**config.mk**
```make
export PLATFORM = asap7
export DESIGN_NAME = serial16_rx_flat
export DESIGN_NICKNAME = d
export VERILOG_FILES = /design/src/rtl/serial16_rx_if.sv /design/src/rtl/serial16_rx.sv /design/src/flat_wrapper.sv
export SDC_FILE = /design/constraint.sdc
export NUM_CORES = 1
export LEC_CHECK = 0
export ABC_AREA = 1
export BUFFER_PORTS_ARGS = -buffer_cell BUFx2_ASAP7_75t_R
export CELL_PAD_IN_SITES_DETAIL_PLACEMENT = 1
export CELL_PAD_IN_SITES_GLOBAL_PLACEMENT = 1
export CORE_MARGIN = 2.5
export CORE_UTILIZATION = 37
export CORNER = WC
export DETAILED_ROUTE_END_ITERATION = 16
export GPL_ROUTABILITY_DRIVEN = 1
export GPL_TIMING_DRIVEN = 1
export HOLD_SLACK_MARGIN = 6.0
export PLACE_DENSITY = 0.81
export RECOVER_POWER = 50
export SETUP_SLACK_MARGIN = 50.0
export SYNTH_ARGS = -nofsm -noshare
export SYNTH_HDL_FRONTEND = slang
export SYNTH_SLANG_ARGS = --single-unit
```
**constraint.sdc**
```tcl
# times in ps, capacitances in fF
create_clock -name clk -period 320 [get_ports clk]
set_input_delay 16 -clock clk [delete_from_list [all_inputs] [get_ports clk]]
set_output_delay 16 -clock clk [all_outputs]
set_load 2 [all_outputs]
```
**src/rtl/serial16_rx_if.sv**
```systemverilog
// Handshake bundle for the serial receiver: serial input side plus the
// parallel word output with its valid/ready pair and status flags.
interface serial16_rx_if #(
  parameter int WIDTH = 16
);
  logic             bit_in;
  logic             bit_valid;
  logic             start;
  logic [WIDTH-1:0] out;
  logic             out_valid;
  logic             out_ready;
  logic             busy;
  logic             abort;
  logic             overrun;

  // master: the environment feeding bits and consuming words
  modport master (
    output bit_in, bit_valid, start, out_ready,
    input  out, out_valid, busy, abort, overrun
  );

  // slave: the receiver itself
  modport slave (
    input  bit_in, bit_valid, start, out_ready,
    output out, out_valid, busy, abort, overrun
  );
endinterface

```
**src/rtl/serial16_rx.sv**
```systemverilog
// Bit-serial receiver: assembles WIDTH qualified bits into a word and hands it
// to a consumer through a single holding register with valid/ready.
module serial16_rx #(
  parameter int WIDTH     = 16,
  parameter bit INVERT    = 1'b1,
  parameter bit LSB_FIRST = 1'b1
) (
  input  logic        clk,
  input  logic        reset,
  serial16_rx_if.slave bus
);
  localparam int            CW   = $clog2(WIDTH);
  localparam logic [CW-1:0] LAST = CW'(WIDTH - 1);

  typedef enum logic {IDLE, RECV} state_t;

  state_t           state, state_d;
  logic [CW-1:0]    count, count_d;
  logic [WIDTH-1:0] word, word_d;
  logic [WIDTH-1:0] out_q, out_d;
  logic             out_valid_q, out_valid_d;
  logic             abort_q, abort_d;
  logic             overrun_q, overrun_d;
  logic             complete;

  // Position in the word of the k-th bit of a frame.
  function automatic logic [CW-1:0] bit_index(input logic [CW-1:0] k);
    return LSB_FIRST ? k : LAST - k;
  endfunction

  // NOTE: every signal gets a default before any branch, so no path leaves a
  // value unassigned and no latch is inferred.
  always_comb begin
    state_d     = state;
    count_d     = count;
    word_d      = word;
    out_d       = out_q;
    out_valid_d = out_valid_q;
    abort_d     = 1'b0;
    overrun_d   = overrun_q;
    complete    = 1'b0;

    if (out_valid_q && bus.out_ready) out_valid_d = 1'b0;

    case (state)
      IDLE: begin
        if (bus.bit_valid && bus.start) begin
          word_d                  = '0;
          word_d[bit_index('0)]   = bus.bit_in;
          count_d                 = CW'(1);
          state_d                 = RECV;
        end
      end
      RECV: begin
        if (bus.bit_valid) begin
          if (bus.start) begin
            // Restart: the partial frame is dropped and this bit opens a new one.
            word_d                = '0;
            word_d[bit_index('0)] = bus.bit_in;
            count_d               = CW'(1);
            abort_d               = 1'b1;
          end else begin
            word_d[bit_index(count)] = bus.bit_in;
            if (count == LAST) begin
              complete = 1'b1;
              count_d  = '0;
              state_d  = IDLE;
            end else begin
              count_d = count + CW'(1);
            end
          end
        end
      end
    endcase

    // A finished word lands only if the holding register is free or being
    // drained this very cycle; otherwise it is lost and overrun latches.
    if (complete) begin
      if (!out_valid_q || bus.out_ready) begin
        out_d       = INVERT ? ~word_d : word_d;
        out_valid_d = 1'b1;
      end else begin
        overrun_d = 1'b1;
      end
    end
  end

  // NOTE: sequential state uses non-blocking assignments so every register
  // samples the pre-edge values computed above.
  always_ff @(posedge clk) begin
    if (reset) begin
      state       <= IDLE;
      count       <= '0;
      word        <= '0;
      out_q       <= '0;
      out_valid_q <= 1'b0;
      abort_q     <= 1'b0;
      overrun_q   <= 1'b0;
    end else begin
      state       <= state_d;
      count       <= count_d;
      word        <= word_d;
      out_q       <= out_d;
      out_valid_q <= out_valid_d;
      abort_q     <= abort_d;
      overrun_q   <= overrun_d;
    end
  end

  assign bus.out       = out_q;
  assign bus.out_valid = out_valid_q;
  assign bus.busy      = (state == RECV);
  assign bus.abort     = abort_q;
  assign bus.overrun   = overrun_q;
endmodule
```
**src/flat_wrapper.sv**
```systemverilog
// flat-port wrapper written by rule: the top's interface ports become plain ports
module serial16_rx_flat 
#(
  parameter int WIDTH     = 16,
  parameter bit INVERT    = 1'b1,
  parameter bit LSB_FIRST = 1'b1
)
  (clk, reset, bus_bit_in, bus_bit_valid, bus_start, bus_out_ready, bus_out, bus_out_valid, bus_busy, bus_abort, bus_overrun);
  serial16_rx_if #(.WIDTH(WIDTH)) bus_i ();
  input  logic clk;
  input  logic reset;
  input wire logic [$bits(bus_i.bit_in)-1:0] bus_bit_in;
  input wire logic [$bits(bus_i.bit_valid)-1:0] bus_bit_valid;
  input wire logic [$bits(bus_i.start)-1:0] bus_start;
  input wire logic [$bits(bus_i.out_ready)-1:0] bus_out_ready;
  output wire logic [$bits(bus_i.out)-1:0] bus_out;
  output wire logic [$bits(bus_i.out_valid)-1:0] bus_out_valid;
  output wire logic [$bits(bus_i.busy)-1:0] bus_busy;
  output wire logic [$bits(bus_i.abort)-1:0] bus_abort;
  output wire logic [$bits(bus_i.overrun)-1:0] bus_overrun;
  assign bus_i.bit_in = bus_bit_in;
  assign bus_i.bit_valid = bus_bit_valid;
  assign bus_i.start = bus_start;
  assign bus_i.out_ready = bus_out_ready;
  assign bus_out = bus_i.out;
  assign bus_out_valid = bus_i.out_valid;
  assign bus_busy = bus_i.busy;
  assign bus_abort = bus_i.abort;
  assign bus_overrun = bus_i.overrun;
  serial16_rx #(.WIDTH(WIDTH), .INVERT(INVERT), .LSB_FIRST(LSB_FIRST)) u_core (.clk(clk), .reset(reset), .bus(bus_i));
endmodule
```
After elaboration in Yosys (flattened, before gate mapping)
Index checks and enable logic that the tools add are counted.
- register bits after elaboration: 40
- input bits: 6
- output and inout port bits: 20
- logic and storage cells: 51
- $add $sub $neg: 1
- order comparisons: 2
- equality and inequality tests: 3
- muxes and demuxes: 25
- bitwise operators: 4
- reduce and logical (&&, ||, !) cells: 9
- operator list (kind ; count):
    16-bit 2-to-1 mux ; 3
    16-bit case mux with 2 select lines ; 1
    16-bit bitwise mux ; 1
    4-bit 2-to-1 mux ; 4
    16-bit inverter ; 1
    1-bit 2-to-1 mux ; 13
    4-bit case mux with 2 select lines ; 1
    2-bit AND reduction ; 3
    4-bit by 5-bit less-than comparator with 1-bit output (second input constant) ; 1
    4-bit by 1-bit adder with 4-bit output (second input constant) ; 1
    1-bit demux with 4-bit select ; 1
    4-bit equality test (second input constant) ; 1
    4-bit by 1-bit >= comparator with 1-bit output (second input constant) ; 1
    1-bit logical AND ; 3
    1-bit inverter ; 3
    3-bit OR reduction ; 1
    2-bit by 1-bit inequality test with 1-bit output (second input constant) ; 1
    2-bit inequality test (second input constant) ; 1
    1-bit case mux with 2 select lines ; 1
    1-bit zero test ; 1
    1-bit logical OR ; 1

Longest topological paths before layout
- depth after elaboration: 9
- depth in mapped cells: 7
- mapped depth without buffers: 7

Worst setup path after synthesis
OpenSTA, ideal clock, no wires.
- kind: reg2reg
- start: register u_core.count[0]
- end: register u_core.out_q[11], in the netlist u_core.bus.out[11]
- setup time: 30.0 ps
- arrival: 314.6 ps
- data required time: 290.0 ps
- slack: -24.6 ps
- stages on the path, launching flop included: 6
- path buffers: 1
- period minus slack after synthesis: 344.6 ps
- cell sequence: DFFHQNx1 -> NOR2x2 -> NAND2x2 -> NOR3x2 -> BUFx4f -> AOI21x1
- longest elaborated chain between the ends: 9
- elaborated cells on any way between the ends: 16
- those cells by class: 2 x order compare; 1 x eq/ne; 10 x mux; 1 x bitwise; 2 x reduce/logical
- RTL lines (what ; RTL line ; RTL):
    start: declaration ; serial16_rx.sv:18 ; logic [CW-1:0] count, count_d;
    start signal: assignment ; serial16_rx.sv:101 ; count <= count_d;
    4-bit by 5-bit less-than comparator with 1-bit output (implied by the code) / 4-bit by 1-bit >= comparator with 1-bit output (equally long branches) ; serial16_rx.sv:63 ; word_d[bit_index(count)] = bus.bit_in;
    1-bit logical AND (implied by the code) ; serial16_rx.sv:63 ;
    1-bit 2-to-1 mux (implied by the code) ; serial16_rx.sv:63 ;
    1-bit demux with 4-bit select ; serial16_rx.sv:63 ;
    16-bit bitwise mux ; serial16_rx.sv:63 ;
    16-bit 2-to-1 mux ; serial16_rx.sv:56 ; if (bus.start) begin
    16-bit 2-to-1 mux ; serial16_rx.sv:55 ; if (bus.bit_valid) begin
    16-bit case mux with 2 select lines ; serial16_rx.sv:45 ; case (state)
    16-bit inverter ; serial16_rx.sv:80 ; out_d = INVERT ? ~word_d : word_d;
    end signal: assignment ; serial16_rx.sv:103 ; out_q <= out_d;
    end: declaration ; serial16_rx.sv:20 ; logic [WIDTH-1:0] out_q, out_d;
Parallel ways exist; a longest one is shown, timed or not.
A chain may end at the register's enable or synchronous reset.

Worst setup path after layout
- start: register u_core.count[2]
- end: register u_core.word[0]
- longest elaborated chain between the ends: 8
- elaborated cells on any way between the ends: 9
- those cells by class: 2 x order compare; 6 x mux; 1 x reduce/logical
- RTL lines (what ; RTL line ; RTL):
    4-bit by 5-bit less-than comparator with 1-bit output (implied by the code) / 4-bit by 1-bit >= comparator with 1-bit output (equally long branches) ; serial16_rx.sv:63 ;
    1-bit logical AND (implied by the code) ; serial16_rx.sv:63 ;
    1-bit 2-to-1 mux (implied by the code) ; serial16_rx.sv:63 ;
    1-bit demux with 4-bit select * ; serial16_rx.sv:63 ;
    16-bit bitwise mux * ; serial16_rx.sv:63 ;
    16-bit 2-to-1 mux * ; serial16_rx.sv:56 ;
    16-bit 2-to-1 mux * ; serial16_rx.sv:55 ;
    16-bit case mux with 2 select lines * ; serial16_rx.sv:45 ;
    end signal: assignment ; serial16_rx.sv:102 ; word <= word_d;
    end: declaration ; serial16_rx.sv:19 ; logic [WIDTH-1:0] word, word_d;
Every way passes the cells marked *; elsewhere a longest branch is shown, timed or not.

==> metrics.txt <==
WL final 687 um; sequential cell area 11.7 sq um; syn_nets 270; I/O pin cnt 26; DR vias/cell 5.75; TritonCTS clock tree done; ys async rst share 0%; Yosys top cell area share 35.4%; IO buf count 25; TNS Setup -497 ps; initial core utilization 38.4%; Max-cap violations 0; Setup CP Type reg -> reg; Post-DRT Antenna Nets 0; Critical Path RT 383 ps; Crit path arrival time 402 ps; layout cell share with drive strength beyond 1 48.5%; sequential area share after synthesis 35.4%; WHS Endpoint u_core.bus.abort; Clock Latency Late Sink 82 ps; XOR/XNOR Fraction of Synth Area 0.487%; failing checks setup timing; Die ar. 208 sq um; fmax 2.95 GHz; length of routed wiring on M2 272 um; largest net degree at the start of global routing 27; area of the multi-input gates 19.1 sq um; CTS Buf Count 5; Area Growth Syn to Fin 29.4%; Tcrit/Tclk final 106%; worst hold-check path type in -> reg; hold depth 4; Final Max Tran Viols 0; CTS root buf BUFx2; post-synthesis instance area 32.9 sq um; GP Congestion 0.528; CP max stage delay 114 ps; Slew headroom 68.5%; Power Total 0.000212 W; Die Wd 14.4 um; Synth area leaders DFFHQNx1 35%, OAI21x1 16%, AND2x2 9.3%, NAND2x1 7.2%, AOI21x1 6.7%; cell mode on critical path NAND2x1; largest family of logic cells by synthesized area simple AND/OR/NAND/NOR gates; maximum VDD drop 0.00231 V; Worst Setup Start Kind flop; DP HPWL 504 um; vias 2313; worst reg-to-reg setup slack -19 ps; most frequent cell after synthesis OAI21x1; worst r2r path cells 7; Die H 14.4 um; DRT Pass-1 Iters 2; syn_area_per_cell 0.125 sq um; number of clock sinks 40; Yosys reg bits 40; # diodes 0; setup ws final -19.5 ps; Warnings, synthesis 1; RSZ-0062 raised after global routing yes; DP Worst Slack -21.3 ps; status finished with violations; CP endpoint kind flop; top layer in use M5; number of global-route vias before repair 2377; HP Start bus_start; sequence of cells on the critical path BUFx3 > AND2x4 > NAND2x1 > OAI21x1 > NAND2x1 > NAND2x1 > AND2x2; DR WL/cell 1.71 um; drt initial violations 26; Final Util 49.7%; hold slack 11.5 ps; Pleak 656 nW; worst reg2reg path endpoint u_core.word[0]; critical path fanouts, max 4; Hold Vio Cnt, Final 0; GR Overflow Total 0; clock skew 8.49 ps; post-synthesis simple-gate area fraction 27.0%; Power Dens Cells 4980 nW/um^2; CTS Buffer Depth 2; crit path time final 339 ps; Post-synth top cells 46 x OAI21x1, 40 x DFFHQNx1, 35 x AND2x2; synth unique cells 24; area leader, netlist DFFHQNx1; first-pass GRT wire length 1.11 mm; Worst-path clk slew 60 ps; M4 WL 39 um; H-tree Lvls 2; adder-cell share of the synthesized area 0%; Synth Instances 264; nets 339; Row Count 34; Residual DRC 0; main flop type after synthesis DFFHQNx1; Core Region 85.8 sq um; GR Util All Layers 3.95%; Critical R2R Launch u_core.count[2]; Slowest cell on crit path DFFHQNx1; filler instances 603; Compound-Gate Fraction of Synth Area 26.9%; Slew @ Worst Pin 101 ps; M3 Wirelength 363 um; Setup-failing EPs final 32
registers in the layout (all words and copies together) (netlist names):
name	flops
u_core.bus.out	16
u_core.word	16
u_core.count	4
u_core.bus.abort	1
u_core.bus.busy	1
u_core.bus.out_valid	1
u_core.bus.overrun	1
kinds of logic after synthesis:
family | Yosys count
and+or+nand+nor | 96
AOI/OAI and AO/OA | 78
buffers and inverters | 49
DFF | 40
xor gates and xnor gates | 1
power by group:
part / total (W) / internal, W / switching [W]
clock: 0.0000615 / 0.0000225 / 0.0000390
combinational: 0.0000315 / 0.0000140 / 0.0000170
sequential: 0.000119 / 0.000118 / 0.00000129
total: 0.000212 / 0.000154 / 0.0000573
worst max path at each step:
stage                                from            endpoint  slack (ps)  cells after the start
after CTS                 u_core.count[0]   u_core.bus.out[0]         -20                      6
after detailed placement  u_core.count[0]   u_core.bus.out[0]         -21                      6
after global routing      u_core.count[1]     u_core.word[15]         -34                      7
final                     u_core.count[2]      u_core.word[0]         -19                      7
after floorplan           u_core.count[0]  u_core.bus.out[10]         -18                      6
after global placement    u_core.count[1]     u_core.word[10]         -17                      6
through the flow:
step                cells  area (sq um)
finish                402          42.6
global route          402          42.6
CTS                   394          41.0
detailed placement    368          37.9
global placement      368          37.9
floorplan             264          33.3
layout make-up:
| cell class | count | area share, % |
|---|---|---|
| sequential | 40 | 27.4 |
| clock buffer | 7 | 1.40 |
| tap | 68 | 4.66 |
| clock inverter | 1 | 0.171 |
| multi-input combinational | 175 | 45.0 |
| timing repair buffer | 77 | 17.4 |
| inverter | 34 | 4.01 |
metal layers:
metal | GRT usage, % | vias to the layer above
M1 | - | 974
M2 | 7.91 | 1271
M3 | 8.67 | 53
M4 | 1.68 | 15
M5 | 0.762 | 0
M6 | 0 | 0
M7 | 0 | -
cell usage in the layout (no fill, tap or decap), types with 6 or more instances in the layout:
cell type | netlist | layout
BUFx2 | 5 | 51
OAI21x1 | 46 | 46
DFFHQNx1 | 40 | 39
AND2x2 | 35 | 30
INVx1 | 30 | 25
AOI21x1 | 19 | 19
NAND2x2 | 3 | 15
NAND2x1 | 27 | 15
BUFx6f | 2 | 15
BUFx3 | 3 | 10
NOR2x1 | 13 | 9
OR3x1 | 9 | 9
OA21x2 | 8 | 8
NOR2x2 | 2 | 6
AND3x1 | 6 | 6
critical path, delay by kind of cell, from the launching register on:
| kind | cells | cell delay (ps) |
|---|---|---|
| simple gates | 5 | 134 |
| compound gates | 1 | 23 |
| buf+inv | 1 | 48 |
| flops | 1 | 114 |
what timing repair did:
| item | in CTS | in global routing |
|---|---|---|
| cloned | 1 | 2 |
| gates resized for setup | 21 | 22 |
| setup buffers | 10 | 6 |
| endpoints found under the setup margin | 40 | 40 |
| hold buffers | 7 | 0 |
| endpoints found under the hold margin | 9 | 0 |
| pin swaps | 19 | 29 |
No activity file was read; power rests on OpenSTA's default activity.
